<file path="src/rtl/rr_arbiter_pkg.sv">
// Shared types and helpers for the round-robin arbiter.
//   rr_state_t  : arbiter FSM state (IDLE, BUSY)
//   pe_core_t   : priority encoder implementation selector
//   onehot()    : one-hot vector with bit idx set, limited to n bits
//   low_mask()  : (1<<idx)-1 limited to n bits; indices below idx keep priority
package rr_arbiter_pkg;

  typedef enum logic {IDLE, BUSY} rr_state_t;

  typedef enum logic {V1_LEGACY, V2_GENERIC} pe_core_t;

  // Upper bound on requester count supported by the helper functions.
  localparam int MAX_REQ = 32;

  function automatic logic [MAX_REQ-1:0] onehot(input int idx, input int n);
    logic [MAX_REQ-1:0] r;
    r = '0;
    for (int i = 0; i < MAX_REQ; i++) begin
      if ((i < n) && (i == idx)) r[i] = 1'b1;
    end
    return r;
  endfunction

  function automatic logic [MAX_REQ-1:0] low_mask(input int idx, input int n);
    logic [MAX_REQ-1:0] r;
    r = '0;
    for (int i = 0; i < MAX_REQ; i++) begin
      if ((i < n) && (i < idx)) r[i] = 1'b1;
    end
    return r;
  endfunction

endpackage

</file>
<file path="src/rtl/rr_arbiter_priority_encoder.sv">
// Priority encoder: highest set bit of data_i wins.
//   data_i  in  DATA_WIDTH  candidate vector
//   idx_o   out IDX_W       binary index of highest set bit (0 when none)
//   valid_o out 1           at least one bit of data_i is set
module priority_encoder
  import rr_arbiter_pkg::*;
#(
  parameter pe_core_t CORE_VERSION = V2_GENERIC,
  parameter int       DATA_WIDTH   = 4,
  localparam int      IDX_W        = (DATA_WIDTH > 1) ? $clog2(DATA_WIDTH) : 1
) (
  input  logic [DATA_WIDTH-1:0] data_i,
  output logic [IDX_W-1:0]      idx_o,
  output logic                  valid_o
);

  if (CORE_VERSION == V2_GENERIC) begin : g_v2
    // Ascending scan: the last hit (highest index) overwrites earlier ones.
    always_comb begin
      idx_o   = '0;
      valid_o = 1'b0;
      for (int i = 0; i < DATA_WIDTH; i++) begin
        if (data_i[i]) begin
          idx_o   = IDX_W'(i);
          valid_o = 1'b1;
        end
      end
    end
  end else begin : g_v1
    // Descending scan with a found flag: first hit from the top sticks.
    always_comb begin
      idx_o   = '0;
      valid_o = 1'b0;
      for (int i = DATA_WIDTH - 1; i >= 0; i--) begin
        if (data_i[i] && !valid_o) begin
          idx_o   = IDX_W'(i);
          valid_o = 1'b1;
        end
      end
    end
  end

endmodule

</file>
<file path="src/rtl/rr_arbiter.sv">
// Round-robin arbiter sharing one resource among N_REQ requesters.
//   clk_i        in  1      clock, rising edge
//   rst_n_i      in  1      asynchronous active-low reset
//   req_i        in  N_REQ  level request per requester
//   done_i       in  1      release strobe from current owner
//   gnt_o        out N_REQ  registered one-hot grant
//   gnt_idx_o    out IDX_W  registered binary index of owner
//   gnt_valid_o  out 1      grant active (|gnt_o)
//   preempt_o    out 1      one-cycle pulse when owner evicted by timeout
module rr_arbiter
  import rr_arbiter_pkg::*;
#(
  parameter int  N_REQ    = 4,
  parameter int  MAX_HOLD = 8,
  localparam int IDX_W    = $clog2(N_REQ),
  localparam int HOLD_W   = (MAX_HOLD > 0) ? $clog2(MAX_HOLD + 1) : 1
) (
  input  logic             clk_i,
  input  logic             rst_n_i,
  input  logic [N_REQ-1:0] req_i,
  input  logic             done_i,
  output logic [N_REQ-1:0] gnt_o,
  output logic [IDX_W-1:0] gnt_idx_o,
  output logic             gnt_valid_o,
  output logic             preempt_o
);

  localparam logic [HOLD_W-1:0] HOLD_LAST = HOLD_W'((MAX_HOLD > 0) ? MAX_HOLD - 1 : 0);

  rr_state_t        r_state,    w_state_next;
  logic [N_REQ-1:0] r_gnt,      w_gnt_next;
  logic [IDX_W-1:0] r_gnt_idx,  w_gnt_idx_next;
  logic [N_REQ-1:0] r_mask,     w_mask_next;
  logic [HOLD_W-1:0] r_hold_cnt, w_hold_cnt_next;
  logic             r_preempt,  w_preempt_next;

  logic [N_REQ-1:0] w_cand_masked;
  logic [IDX_W-1:0] w_idx_masked, w_idx_unmasked, w_win_idx;
  logic             w_valid_masked, w_valid_unmasked;
  logic             w_timeout, w_owner_req, w_rel;

  // r_mask always reflects the most recent owner, so the same candidate
  // vector serves both a fresh arbitration from IDLE and a release in BUSY.
  assign w_cand_masked = req_i & r_mask;

  priority_encoder #(
    .CORE_VERSION(V2_GENERIC),
    .DATA_WIDTH  (N_REQ)
  ) u_pe_masked (
    .data_i (w_cand_masked),
    .idx_o  (w_idx_masked),
    .valid_o(w_valid_masked)
  );

  priority_encoder #(
    .CORE_VERSION(V2_GENERIC),
    .DATA_WIDTH  (N_REQ)
  ) u_pe_unmasked (
    .data_i (req_i),
    .idx_o  (w_idx_unmasked),
    .valid_o(w_valid_unmasked)
  );

  // Empty masked set means everyone of lower index is idle: wrap to the top.
  assign w_win_idx   = w_valid_masked ? w_idx_masked : w_idx_unmasked;
  assign w_timeout   = (MAX_HOLD != 0) && (r_hold_cnt == HOLD_LAST);
  assign w_owner_req = req_i[r_gnt_idx];
  assign w_rel       = done_i | ~w_owner_req | w_timeout;

  always_comb begin
    w_state_next    = r_state;
    w_gnt_next      = r_gnt;
    w_gnt_idx_next  = r_gnt_idx;
    w_mask_next     = r_mask;
    w_hold_cnt_next = r_hold_cnt;
    w_preempt_next  = 1'b0;

    case (r_state)
      IDLE: begin
        if (w_valid_unmasked) begin
          w_gnt_next      = N_REQ'(onehot(int'(w_win_idx), N_REQ));
          w_gnt_idx_next  = w_win_idx;
          w_mask_next     = N_REQ'(low_mask(int'(w_win_idx), N_REQ));
          w_hold_cnt_next = '0;
          w_state_next    = BUSY;
        end
      end
      BUSY: begin
        if (w_rel) begin
          // Eviction only counts when the owner still wanted the resource
          // and did not release it itself in the same cycle.
          w_preempt_next  = w_timeout & ~done_i & w_owner_req;
          w_hold_cnt_next = '0;
          if (w_valid_unmasked) begin
            w_gnt_next     = N_REQ'(onehot(int'(w_win_idx), N_REQ));
            w_gnt_idx_next = w_win_idx;
            w_mask_next    = N_REQ'(low_mask(int'(w_win_idx), N_REQ));
          end else begin
            w_gnt_next   = '0;
            w_state_next = IDLE;
          end
        end else if (r_hold_cnt != '1) begin
          w_hold_cnt_next = r_hold_cnt + 1'b1;
        end
      end
      default: w_state_next = IDLE;
    endcase
  end

  always_ff @(posedge clk_i or negedge rst_n_i) begin
    if (!rst_n_i) begin
      r_state    <= IDLE;
      r_gnt      <= '0;
      r_gnt_idx  <= '0;
      r_mask     <= '1;
      r_hold_cnt <= '0;
      r_preempt  <= 1'b0;
    end else begin
      r_state    <= w_state_next;
      r_gnt      <= w_gnt_next;
      r_gnt_idx  <= w_gnt_idx_next;
      r_mask     <= w_mask_next;
      r_hold_cnt <= w_hold_cnt_next;
      r_preempt  <= w_preempt_next;
    end
  end

  assign gnt_o       = r_gnt;
  assign gnt_idx_o   = r_gnt_idx;
  assign gnt_valid_o = |r_gnt;
  assign preempt_o   = r_preempt;

endmodule
</file>
<file path="config.mk">
export PLATFORM = asap7
export DESIGN_NAME = rr_arbiter
export DESIGN_NICKNAME = d
export VERILOG_FILES = /design/src/rtl/rr_arbiter_pkg.sv /design/src/rtl/rr_arbiter_priority_encoder.sv /design/src/rtl/rr_arbiter.sv
export SDC_FILE = /design/constraint.sdc
export NUM_CORES = 1
export LEC_CHECK = 0
export BUFFER_PORTS_ARGS = -buffer_cell BUFx2_ASAP7_75t_R
export CORE_MARGIN = 1.2
export CORE_UTILIZATION = 50
export CORNER = BC
export DETAILED_ROUTE_END_ITERATION = 8
export PLACE_DENSITY = 0.81
export SYNTH_ARGS = -nofsm -noshare
export SYNTH_HDL_FRONTEND = slang
export SYNTH_SLANG_ARGS = --single-unit
export TNS_END_PERCENT = 5
</file>
<file path="constraint.sdc">
# times in ps, capacitances in fF
create_clock -name clk_i -period 390 [get_ports clk_i]
set_input_delay 19.5 -clock clk_i [delete_from_list [all_inputs] [get_ports clk_i]]
set_output_delay 19.5 -clock clk_i [all_outputs]
set_load 3 [all_outputs]
</file>
== Yosys cells after proc, flatten, opt, wreduce, memory -nomap -nowiden ==
Index checks and enable logic that the tools add are counted.

* Bitwise gates (word level): 8
* Equal/unequal tests: 8
* Magnitude comparators: 4
* Muxes and demuxes: 43
* Reductions and logical operators: 4
* Add/subtract/negate cells: 1

{| class="wikitable"
|+ Operators by type and width
! operator !! number
|-
| $mux 4 || 8
|-
| $pmux 4 s2 || 3
|-
| $mux 1 || 22
|-
| $mux 2 || 7
|-
| $add 4x1->4 const B || 1
|-
| $and 4x4->4 || 1
|-
| $eq 2x2->1 const A || 2
|-
| $eq 4x3->1 const B || 1
|-
| $lt 1x2->1 const A || 2
|-
| $ne 2x1->1 const B || 2
|-
| $ne 4x4->1 const B || 1
|-
| $pmux 2 s2 || 1
|-
| $reduce_and 2->1 || 2
|-
| $reduce_or 4->1 || 1
|-
| $lt 2x3->1 const B || 1
|-
| $ne 3x1->1 const B || 1
|-
| $not 1->1 || 3
|-
| $and 1x1->1 || 2
|-
| $bmux 1 s2 || 1
|-
| $eq 1x2->1 const A || 1
|-
| $logic_not 2->1 || 1
|-
| $lt 2x2->1 const A || 1
|-
| $or 1x1->1 || 2
|-
| $pmux 1 s2 || 1
|}

* Register bits: 16
* Output and inout port bits: 8
* Bits of input ports: 7

== Longest topological paths before layout ==
Gate-level depths: netlist of run 1.

* Depth after elaboration: 11
* Mapped depth: 6
* Depth with buffers taken out: 6

== Cells and area by module ==
From an unflattened synthesis of run 1, not the netlist that was laid out.

* Cells, all modules: 95
* Area, all modules: 13.297 um^2

{| class="wikitable"
|+ By module, submodules not included
! module !! seq. area each (um^2) !! cells each !! area each (um^2) !! instances
|-
| rr_arbiter || 6.065 || 87 || 12.480 || 1
|-
| priority_encoder || 0.000 || 4 || 0.408 || 2
|}

== Least setup slack after synthesis of run 1 ==
Ideal clock, no wire load.

* Kind: register -> register
* From: register r_gnt_idx[1], in the netlist gnt_idx_o[1]
* To: register r_gnt[0], in the netlist gnt_o[0]
* Cell stages (with the launch flop): 7
* Library setup time: 14.9 ps
* Buffers on the path: 0
* Data arrival time: 161.0 ps
* Setup slack: 214.2 ps
* Clock period less this slack: 175.8 ps
* Cells stage by stage: DFFASRHQNx1 -> INVx2 -> OR3x1 -> OAI22x1 -> AOI21x1 -> INVx2 -> AO32x2

* Cells in the longest elaborated chain, start to end: 7

{| class="wikitable"
|+ Ends and longest elaborated chain
! item !! RTL line !! source
|-
| from (decl) || rr_arbiter.sv:32 || <nowiki>logic [IDX_W-1:0] r_gnt_idx, w_gnt_idx_next;</nowiki>
|-
| from (signal assigned) || rr_arbiter.sv:121 || <nowiki>r_gnt_idx <= w_gnt_idx_next;</nowiki>
|-
| $bmux 1 s2 || rr_arbiter.sv:67 || <nowiki>assign w_owner_req = req_i[r_gnt_idx];</nowiki>
|-
| $mux 1 (not written as such) || rr_arbiter.sv:67 ||
|-
| $not 1->1 || rr_arbiter.sv:68 || <nowiki>assign w_rel = done_i | ~w_owner_req | w_timeout;</nowiki>
|-
| $or 1x1->1 (2 in a row) || rr_arbiter.sv:68 ||
|-
| $ne 2x1->1 (no source line) || n/a ||
|-
| $reduce_and 2->1 (no source line) || n/a ||
|-
| to (signal assigned) || rr_arbiter.sv:120 || <nowiki>r_gnt <= w_gnt_next;</nowiki>
|-
| to (decl) || rr_arbiter.sv:31 || <nowiki>logic [N_REQ-1:0] r_gnt, w_gnt_next;</nowiki>
|}

No other way between the ends. The select of a mux whose other input is x is not followed.
A chain may end at the register's enable or synchronous reset.

== Worst setup path after layout of run 1 ==
* From: register r_state
* To: register r_gnt[0], in the netlist gnt_o[0]

* Cells in the longest elaborated chain, start to end: 3
* Elaborated cells on any way between the ends: 5
* Classes of those cells: eq/ne (2); mux (1); bitwise (1); reduce/logical (1)

{| class="wikitable"
|+ Ends and longest elaborated chain
! item !! RTL line !! source
|-
| from (decl) || rr_arbiter.sv:30 || <nowiki>rr_state_t r_state, w_state_next;</nowiki>
|-
| from (signal assigned) || rr_arbiter.sv:119 || <nowiki>r_state <= w_state_next;</nowiki>
|-
| $not 1->1 || rr_arbiter.sv:78 || <nowiki>case (r_state)</nowiki>
|-
| $ne 2x1->1 (no source line) || n/a ||
|-
| $reduce_and 2->1 (no source line) || n/a ||
|}

Parallel ways exist; a longest one is shown, timed or not.

==> results.py, run 1 <==
metrics = {
    "outcome": {
        "status": "complete, no violations",
    },
    "clock_network": {
        "cts.sinks": 16,
        "postCtsSetupBuffers": 0,
        "clock_latency_ps": 32,
        "cts_buffers": 3,
        "cts_root_buffer": "BUFx2",
        "clk_pin_slew_ps": 21,
        "htree_levels": 1,
        "cts_buffer_depth": 2,
        "cts_resized": 0,
        "tritoncts": "built",
    },
    "placement": {
        "dp_hpwl_um": 184.4,
        "portBuffers": 14,
        "dpl-instance-area_um2": 15.09,
        "place_congestion": 0.4830,
    },
    "worst_setup_path": {
        "path_max_fanout": 7,
        "start_kind": "register",
        "worst_ep_required_time_ps": 410,
        "worstPathArrival_ps": 203,
        "crit_type": "reg2reg",
        "cp-end-kind": "register",
    },
    "route": {
        "vias": 919,
        "drc": 0,
        "routed_wl_um": 230,
        "vias_per_cell": 5.891,
        "drtIter0Drc": 28,
        "drtPass1Iterations": 2,
        "antenna_left": 0,
        "wl_per_cell_um": 1.474,
    },
    "timing": {
        "rsz0062_at_grt": "false",
        "fin_crit_sh_pct": 46.97,
        "skew_ps": 2.209,
        "finalMaxSlewViolations": 0,
        "finalSetupTns_ps": 0,
        "min_period_ps": 183.2,
        "worstMarginPinSlew_ps": 56.26,
        "fmax_mhz": 5459,
        "finalSetupViolations": 0,
        "slew_headroom_pct": 82.42,
        "finalHoldViolCount": 0,
    },
    "global_routing": {
        "overflow": 0,
        "grtUsageTotal_pct": 5.875,
        "grt_first_pass_wirelength_um": 388,
        "grt_max_degree": 17,
        "grt_pass1_vias": 912,
    },
    "layout": {
        "fin_area_um2": 15.56,
        "drive_gt1_share_pct": 34.43,
        "nets": 130,
        "areaGrowthSynthToFinish_pct": 25.24,
        "n_antenna_cell": 0,
    },
    "floorplan": {
        "die-area_um2": 54.52,
        "dieWidth_um": 7.384,
        "core_um2": 22.56,
        "io_pins": 15,
        "start_util_pct": 55.07,
        "die_y_um": 7.384,
        "placementRows": 17,
    },
    "hold_path": {
        "hp-class": "in2async",
    },
    "synth": {
        "yosysWarnings": 1,
        "synth-seq-cells": 16,
        "avgSynthCellArea_um2": 0.1412,
        "synth.top_cells.by_area": "DFFASRHQNx1, AOI21x1, INVx1",
        "syn_inst": 88,
        "post_synth_num_cell_types": 27,
        "ys_seq_area_share_pct": 48.83,
        "syn-cell-area_um2": 12.42,
        "synth_top_cell_by_area": "DFFASRHQNx1",
        "synth_top_cell_area_share_pct": 48.83,
    },
    "run": {
        "cap_violations": 0,
    },
    "pwr": {
        "p_per_area_nw_per_um2": 17630,
        "ir_drop_v": 0.005064,
        "p_leak_nw": 6.799,
    },
}
==> routing by layer <==
layer	GRT usage (%)	vias to the layer above	routed length, um
M7	0	-	0
M4	2.073	14	24
M2	11.29	502	76
M1	-	345	-
M6	0	0	0
M3	12.50	58	118
M5	2.782	0	10
==> cells in the mapped netlist <==
| library cell | number |
|---|---|
| OA21x2 | 4 |
| OAI22x1 | 1 |
| OR3x4 | 1 |
| OA211x2 | 1 |
| AO32x2 | 1 |
| AO221x2 | 1 |
| AO21x2 | 2 |
| AOI21x1 | 7 |
| NOR2x1 | 2 |
| AO32x1 | 1 |
| INVx4 | 1 |
| AND4x1 | 1 |
| AOI22x1 | 2 |
| DFFASRHQNx1 | 16 |
| AO22x1 | 2 |
| OR3x1 | 3 |
| AND2x2 | 6 |
| NAND2x1 | 2 |
| INVx2 | 3 |
| AND2x4 | 1 |
| AND3x1 | 3 |
| OR4x2 | 1 |
| INVx1 | 17 |
| OR2x2 | 1 |
| AO21x1 | 5 |
| TIEHIx1 | 1 |
| OAI21x1 | 2 |
==> state kept, by name, indices dropped and copies added, names as in the netlist <==
signal / cells
gnt_o: 4
r_hold_cnt: 4
r_mask: 4
gnt_idx_o: 2
preempt_o: 1
r_state: 1
==> power by group <==
| group | internal [mW] | leakage (nW) | switching, mW |
|---|---|---|---|
| sequential | 0.0780 | 1.77 | 0.0182 |
| combinational | 0.0607 | 4.75 | 0.0757 |
| clock | 0.0219 | 0.283 | 0.0198 |
==> logic make-up (layout without fill, tap and decap cells) <==
logic type             after synthesis  after routing  share of synthesized area (%)
AOI/OAI and AO/OA                   29             29                          26.76
buffers and inverters               21             40                          8.099
DFF                                 16             16                          48.83
other                                1             16                         0.3521
and+or+nand+nor                     21             21                          15.96
==> final timing paths <==
check                                 startpoint  slack (ps)  cells past startpoint                     to
max                            r_state$_DFF_PN0_         207                      5   gnt_o[0]$_DFFE_PN0P_
min                                      rst_n_i           2                      2      r_state$_DFF_PN0_
max reg2reg                    r_state$_DFF_PN0_         207                      5   gnt_o[0]$_DFFE_PN0P_
min reg2reg                r_mask[1]$_DFFE_PN1P_          40                      1  r_mask[1]$_DFFE_PN1P_
max in group asynchronous                rst_n_i         357                      2  r_mask[2]$_DFFE_PN1P_
min in group clk_i                      req_i[0]          15                      2      r_state$_DFF_PN0_
==> cell type report <==
cell class                 count  area (um^2)
inverter                      21        1.006
clock buffer                   4       0.3937
multi-input combinational     50        5.307
fill                         122        6.998
tap                           34       0.9914
sequential                    16        6.065
timing repair buffer          15        1.094
tie                           16       0.6998
==> critical path, cell delays in order, from the launching register on <==
cell	delay [ps]
DFFASRHQNx1	53
OR3x1	27
OAI22x1	26
AOI21x1	28
INVx2	13
AO32x2	23
==> repair_timing <==
item,in CTS,in global routing
endpoints found under the hold margin,16,0
hold buffers,1,0
setup endpoints to repair,0,0
==> per-stage QoR <==
step,util (%),cells,setup WS (ps),power [mW],hold slack [ps]
5_1_grt,68.97,156,200.8,0.2838,1.516
3_5_place_dp,66.90,151,210.8,0.2330,25.94
4_1_cts,68.97,156,207.8,0.2743,2.322
6_report,68.97,156,206.8,0.2743,1.704
2_1_floorplan,-,103,214.2,0.2028,-6.292
3_3_place_gp,66.90,151,213.5,0.2299,26.74
==> cell usage in the layout, fill, tap and decap left out <==
master | netlist | layout
OAI21x1 | 2 | 2
AO32x2 | 1 | 1
AND2x2 | 6 | 6
OA21x2 | 4 | 4
AND2x4 | 1 | 1
AO21x1 | 5 | 5
AOI21x1 | 7 | 7
OR2x2 | 1 | 1
AND3x1 | 3 | 3
OAI22x1 | 1 | 1
OA211x2 | 1 | 1
BUFx8 | 0 | 1
AO221x2 | 1 | 1
OR4x2 | 1 | 1
NAND2x1 | 2 | 2
TIEHIx1 | 1 | 16
AO32x1 | 1 | 1
OR3x4 | 1 | 1
OR3x1 | 3 | 3
AND4x1 | 1 | 1
AO21x2 | 2 | 2
INVx1 | 17 | 17
NOR2x1 | 2 | 2
BUFx2 | 0 | 18
INVx4 | 1 | 1
AO22x1 | 2 | 2
AOI22x1 | 2 | 2
INVx2 | 3 | 3
DFFASRHQNx1 | 16 | 16
Note: power is estimated with default switching activity, not from simulation.
==> inputs of run 2 (changes only) <==
==> constraint.sdc (replaced) <==
# times in ps, capacitances in fF
create_clock -name clk_i -period 179 [get_ports clk_i]
set_input_delay 8.95 -clock clk_i [delete_from_list [all_inputs] [get_ports clk_i]]
set_output_delay 8.95 -clock clk_i [all_outputs]
set_load 3 [all_outputs]
==> run 2 against run 1 <==
Against the previous run:
- routed wire length decreased by 3.0%
- critical path depth increased by 1
- sequential cell count unchanged
- combinational power increased by 140%
- highest routed layer unchanged
- register-to-register slack got worse by 200 ps
==> results.py, run 2 (synthesized netlist as in run 1, its figures left out) <==
metrics = {
    "pwr": {
        "ir_drop_v": 0.01094,
        "p_per_area_nw_per_um2": 38220,
        "power_uw": 623.0,
        "p_leak_nw": 7.615,
    },
    "clock_network": {
        "cts_root_buffer": "BUFx2",
        "clock_latency_ps": 32,
        "cts_buffer_depth": 2,
        "cts.sinks": 16,
        "tritoncts": "built",
        "htree_levels": 1,
        "clk_pin_slew_ps": 21,
        "cts_buffers": 3,
    },
    "route": {
        "drtIter0Drc": 25,
        "vias_per_cell": 5.604,
        "m4_length_um": 22,
        "wl_per_cell_um": 1.360,
        "antenna_left": 0,
        "drc": 0,
        "routed_wl_um": 223,
        "drtPass1Iterations": 2,
        "vias": 919,
        "wl_m3_um": 115,
        "wl_m2_um": 78,
    },
    "timing": {
        "finalHoldViolCount": 0,
        "slew_headroom_pct": 82.27,
        "finalSetupTns_ps": 0,
        "min_period_ps": 172.9,
        "worstMarginPinSlew_ps": 56.72,
        "fmax_mhz": 5783,
        "finalSetupViolations": 0,
        "fin_crit_sh_pct": 96.61,
        "rsz0062_at_grt": "false",
        "skew_ps": 1.956,
        "finalMaxSlewViolations": 0,
    },
    "worst_setup_path": {
        "reg2reg_from": "gnt_idx_o[1]$_DFFE_PN0P_",
        "critPathTopFamily": "compound AO/OA/AOI/OAI gates",
        "cpPeakStageDelay_ps": 51,
        "path_max_fanout": 7,
        "worst_ep_required_time_ps": 200,
        "cp_num_buf_inv": 2,
        "start_kind": "register",
        "critical_path.slowest_cell": "DFFASRHQNx1",
        "crit_cells": 6,
        "r2r_cells": 6,
        "crit_type": "reg2reg",
        "r2r-end": "gnt_o[0]$_DFFE_PN0P_",
        "crit_top_cell": "INVx2",
        "cp-end-kind": "register",
        "r2r_slack_ps": 6,
        "path_cells": "INVx2, OR3x1, OAI22x1, AOI21x1, INVx2, AO32x2",
        "worstPathArrival_ps": 194,
        "crit_start": "gnt_idx_o[1]$_DFFE_PN0P_",
    },
    "layout": {
        "n_antenna_cell": 0,
        "layout_commonest_cell": "BUFx2",
        "areaGrowthSynthToFinish_pct": 31.22,
        "instances_no_fill": 164,
        "nets": 138,
        "drive_gt1_share_pct": 38.46,
        "mostFrequentLayoutCells": "BUFx2, INVx1, DFFASRHQNx1, TIEHIx1, AOI21x1",
    },
    "floorplan": {
        "start_util_pct": 55.07,
        "die-area_um2": 54.52,
        "die_y_um": 7.384,
        "dieWidth_um": 7.384,
        "core_um2": 22.56,
        "placementRows": 17,
        "io_pins": 15,
    },
    "outcome": {
        "status": "complete, no violations",
    },
    "global_routing": {
        "overflow": 0,
        "grt_pass1_vias": 868,
        "grtUsageTotal_pct": 5.597,
        "grt_max_degree": 17,
        "grt_first_pass_wirelength_um": 379,
    },
    "placement": {
        "place_congestion": 0.5036,
        "place_inst": 156,
        "dp_hpwl_um": 176.2,
        "portBuffers": 14,
    },
    "hold_path": {
        "hp-class": "in2async",
    },
    "run": {
        "cap_violations": 0,
    },
}
run 2: cell count changes in the layout (fill, tap and decap cells not counted):
cell | before | now
BUFx3 | 0 | 6
BUFx6f | 0 | 1
BUFx2 | 18 | 19
run 2: how the worst max path moves through the flow:
| stage | endpoint |
|---|---|
| finish | gnt_o[0]$_DFFE_PN0P_ |
| global route | r_mask[0]$_DFFE_PN1P_ |
| CTS | gnt_idx_o[0]$_DFFE_PN0P_ |
| detailed placement | gnt_o[0]$_DFFE_PN0P_ |
| global placement | gnt_o[0]$_DFFE_PN0P_ |
| floorplan | gnt_o[0]$_DFFE_PN0P_ |
run 2: where the power goes:
group          switching [mW]  internal (mW)  leakage [nW]
clock                  0.0424         0.0477         0.283
sequential             0.0329          0.170          1.77
combinational           0.175          0.156          5.56
total                   0.250          0.373          7.62
run 2: per-layer routing:
metal	part of all wire, %	vias to the layer above	global-route usage, %
M2	35	506	11.88
M6	0	0	0
M4	9.9	10	2.392
M3	52	42	11.16
M5	3.1	0	1.964
M7	0	-	0
M1	-	361	-
run 2: worst reg2reg max path, stage by stage, from the launching register on:
cell and delay [ps]:
DFFASRHQNx1 51, INVx2 8, OR3x1 21, OAI22x1 23
AOI21x1 24, INVx2 13, AO32x2 23
run 2: stage by stage:
step | area, um^2 | util [%] | hold WS (ps) | setup WS, ps
after floorplan | 13.08 | - | -16.84 | 3.193
after global placement | 15.53 | 68.84 | 15.88 | 5.383
after detailed placement | 15.53 | 68.84 | 15.69 | 2.835
after CTS | 16.07 | 71.23 | 3.423 | 0.2287
after global routing | 16.30 | 72.27 | 2.823 | 0.5567
final | 16.30 | 72.27 | 3.186 | 6.077
run 2: layout make-up:
class                   instances  area, um^2
multi-input cells              50       5.307
inverters                      21       1.006
fillers                       116       6.255
tie cells                      16      0.6998
repair buffers                 23       1.837
clock buffers                   4      0.3937
well taps                      34      0.9914
flip-flops and latches         16       6.065
run 2: timing repair:
action                                 in CTS  in global routing
hold buffers                                2                  0
endpoints found under the hold margin      16                  0
setup buffers                               0                  2
resized for setup                           0                  0
setup endpoints to repair                   0                  4
==> inputs of run 3 (changes only) <==
--- a/config.mk
+++ b/config.mk
@@ -13,5 +13,7 @@
 export PLACE_DENSITY = 0.81
 export SYNTH_ARGS = -nofsm -noshare
 export SYNTH_HDL_FRONTEND = slang
+export SYNTH_HIERARCHICAL = 1
+export SYNTH_MINIMUM_KEEP_SIZE = 0
 export SYNTH_SLANG_ARGS = --single-unit
 export TNS_END_PERCENT = 5
==> run 3 against run 2 <==
Against the previous run:
- the run now ends with negative setup slack unresolved
- first-iteration DRC count shrank 40%
- via count grew 6.2%
- sequential share of layout area shrank 0.88 points
- area after synthesis grew 7.0%
- routed wire length grew 4.9%
==> results.py, run 3 <==
metrics = {
    "worst_setup_path": {
        "worst_ep_required_time_ps": 199,
        "crit_type": "reg2reg",
        "cp-end-kind": "register",
        "start_kind": "register",
        "path_max_fanout": 4,
        "worstPathArrival_ps": 210,
    },
    "synth": {
        "synth-seq-cells": 16,
        "async_flop_share_pct": 100.0,
        "syn-cell-area_um2": 13.30,
        "synth_top_cell_area_share_pct": 45.61,
        "syn_inst": 95,
        "yosysMostFrequentCell": "INVx1",
        "yosysWarnings": 34,
        "synth-main-ff-cell": "DFFASRHQNx1",
        "avgSynthCellArea_um2": 0.1400,
        "synth_top_cell_by_area": "DFFASRHQNx1",
        "ys_seq_area_share_pct": 45.61,
        "post_synth_num_cell_types": 25,
        "ys_top_cells_by_count": "INVx1, DFFASRHQNx1, AND2x2, AO21x1, AOI21x1",
        "synth.top_cells.by_area": "DFFASRHQNx1, AND2x2, INVx1",
    },
    "pwr": {
        "swShare_pct": 41.51,
        "clock_power_share_pct": 9.9,
        "p_leak_nw": 8.141,
        "p_int_uw": 367.4,
        "p_per_area_nw_per_um2": 37620,
        "p_sw_uw": 260.7,
        "seq_power_share_pct": 33.3,
        "ir_drop_v": 0.01404,
        "comb_power_share_pct": 56.8,
    },
    "global_routing": {
        "grtUsageTotal_pct": 5.401,
        "overflow": 0,
        "grt_first_pass_wirelength_um": 406,
        "grt_pass1_vias": 979,
        "grt_max_degree": 17,
    },
    "clock_network": {
        "clk_pin_slew_ps": 19,
        "cts_root_buffer": "BUFx2",
        "htree_levels": 1,
        "tritoncts": "built",
        "cts.sinks": 16,
        "cts_buffer_depth": 2,
        "cts_buffers": 3,
        "cts_resized": 0,
        "clock_latency_ps": 31,
    },
    "floorplan": {
        "placementRows": 18,
        "io_pins": 15,
        "start_util_pct": 53.90,
        "die-area_um2": 57.09,
        "dieWidth_um": 7.556,
        "core_um2": 24.67,
        "die_y_um": 7.556,
    },
    "timing": {
        "finalHoldViolCount": 0,
        "finalSetupTns_ps": -63.39,
        "finalSetupViolations": 7,
        "min_period_ps": 189.8,
        "fin_crit_sh_pct": 106.0,
        "rsz0062_at_grt": "true",
        "worstMarginPinSlew_ps": 55.85,
        "setup_slack_ps": -10.82,
        "slew_headroom_pct": 82.55,
        "fmax_mhz": 5268,
        "finalMaxSlewViolations": 0,
        "hold_slack_ps": 4.904,
        "skew_ps": 2.257,
    },
    "layout": {
        "layout_commonest_cell": "BUFx2",
        "drive_gt1_share_pct": 38.35,
        "n_antenna_cell": 0,
        "areaGrowthSynthToFinish_pct": 25.55,
        "mostFrequentLayoutCells": "BUFx2, INVx1, DFFASRHQNx1, TIEHIx1, AND2x2",
        "nets": 142,
        "fillCellCount": 144,
        "multi_input_area_um2": 6.153,
        "seqCellArea_um2": 6.065,
    },
    "route": {
        "wl_m3_um": 119,
        "vias_per_cell": 5.775,
        "routed_wl_um": 234,
        "m4_length_um": 16,
        "wl_m2_um": 89,
        "antenna_left": 0,
        "wl_per_cell_um": 1.385,
        "drc": 0,
        "vias": 976,
        "drtIter0Drc": 15,
        "drtPass1Iterations": 2,
    },
    "placement": {
        "portBuffers": 14,
        "place_congestion": 0.4764,
        "dp_hpwl_um": 187.8,
    },
    "hold_path": {
        "hp-class": "in2async",
    },
    "outcome": {
        "violations": "negative setup slack",
        "status": "complete, but fails checks",
    },
    "run": {
        "cap_violations": 0,
    },
}
[run 3: changes by cell type after synthesis, moves of 2 or more]
| cell | delta |
|---|---|
| AND2x2 | +5 |
| AO32x1 | +3 |
| NAND2x1 | +3 |
| OA211x2 | +3 |
| OA21x2 | -3 |
| OR3x2 | +3 |
| AO21x1 | +2 |
| AO21x2 | -2 |
| AO22x1 | -2 |
| INVx2 | -2 |
| OR2x6 | +2 |
| OR3x1 | -2 |
[run 3: critical path, stage by stage (launching register included)]
cell	delay [ps]
DFFASRHQNx1	42
INVx1	10
AND2x2	18
OR2x6	18
OR3x2	26
INVx2	10
BUFx3	14
AOI21x1	10
AND2x2	19
AOI22x1	10
[run 3: power by group through the flow]
stage	sequential (mW)	clock (mW)	combinational (mW)
after floorplan	0.209	0	0.282
after global placement	0.212	0	0.338
after detailed placement	0.212	0	0.343
after CTS	0.209	0.0630	0.358
after global routing	0.212	0.0667	0.376
final	0.209	0.0622	0.357
[run 3: cells by family after synthesis]
family          after synthesis  share of synthesized area, %
flops                        16                         45.61
compound gates               29                         24.67
simple gates                 29                         21.60
other cells                   1                        0.3289
buf+inv                      20                         7.785
[run 3: worst paths after layout]
kind	from	end	slack, ps	cells past startpoint
min	rst_n_i	gnt_o[3]$_DFFE_PN0P_	5	3
max in group asynchronous	rst_n_i	r_mask[3]$_DFFE_PN1P_	144	3
min reg2reg	r_mask[0]$_DFFE_PN1P_	r_mask[0]$_DFFE_PN1P_	38	1
max reg2reg	r_mask[2]$_DFFE_PN1P_	gnt_idx_o[0]$_DFFE_PN0P_	-11	9
min in group clk_i	req_i[0]	r_state$_DFF_PN0_	18	4
max	r_mask[2]$_DFFE_PN1P_	gnt_idx_o[0]$_DFFE_PN0P_	-11	9
[run 3: final cells by class]
type                            count  area share, %
Multi-Input combinational cell     58          36.86
Tap cell                           36          6.288
Tie cell                           16          4.192
Clock buffer                        3          1.310
Sequential cell                    16          36.33
Timing Repair Buffer               21          9.607
Inverter                           19          5.415
[run 3: per-layer routing]
| layer | up-vias | share of wire, % | track usage [%] |
|---|---|---|---|
| M4 | 10 | 6.8 | 1.723 |
| M7 | - | 0 | 0 |
| M3 | 47 | 51 | 11.31 |
| M2 | 540 | 38 | 11.15 |
| M6 | 0 | 0 | 0 |
| M1 | 379 | - | - |
| M5 | 0 | 3.4 | 2.060 |
[run 3: repair_timing]
| action | 4_1_cts | 5_1_grt |
|---|---|---|
| pin swaps | 5 | 8 |
| endpoints found under the hold margin | 16 | 0 |
| hold buffers | 2 | 0 |
| setup buffers | 2 | 0 |
| endpoints found under the setup margin | 7 | 9 |
[run 3: metrics by stage]
step | utilization (%) | cells | setup WS [ps] | total power, mW | instance area [um^2]
after floorplan | - | 110 | -1.214 | 0.4908 | 13.97
after global placement | 65.48 | 162 | -7.776 | 0.5504 | 16.15
after detailed placement | 65.48 | 162 | -12.47 | 0.5552 | 16.15
after CTS | 67.67 | 169 | -11.97 | 0.6301 | 16.69
after global routing | 67.67 | 169 | -16.45 | 0.6546 | 16.69
final | 67.67 | 169 | -10.82 | 0.6281 | 16.69
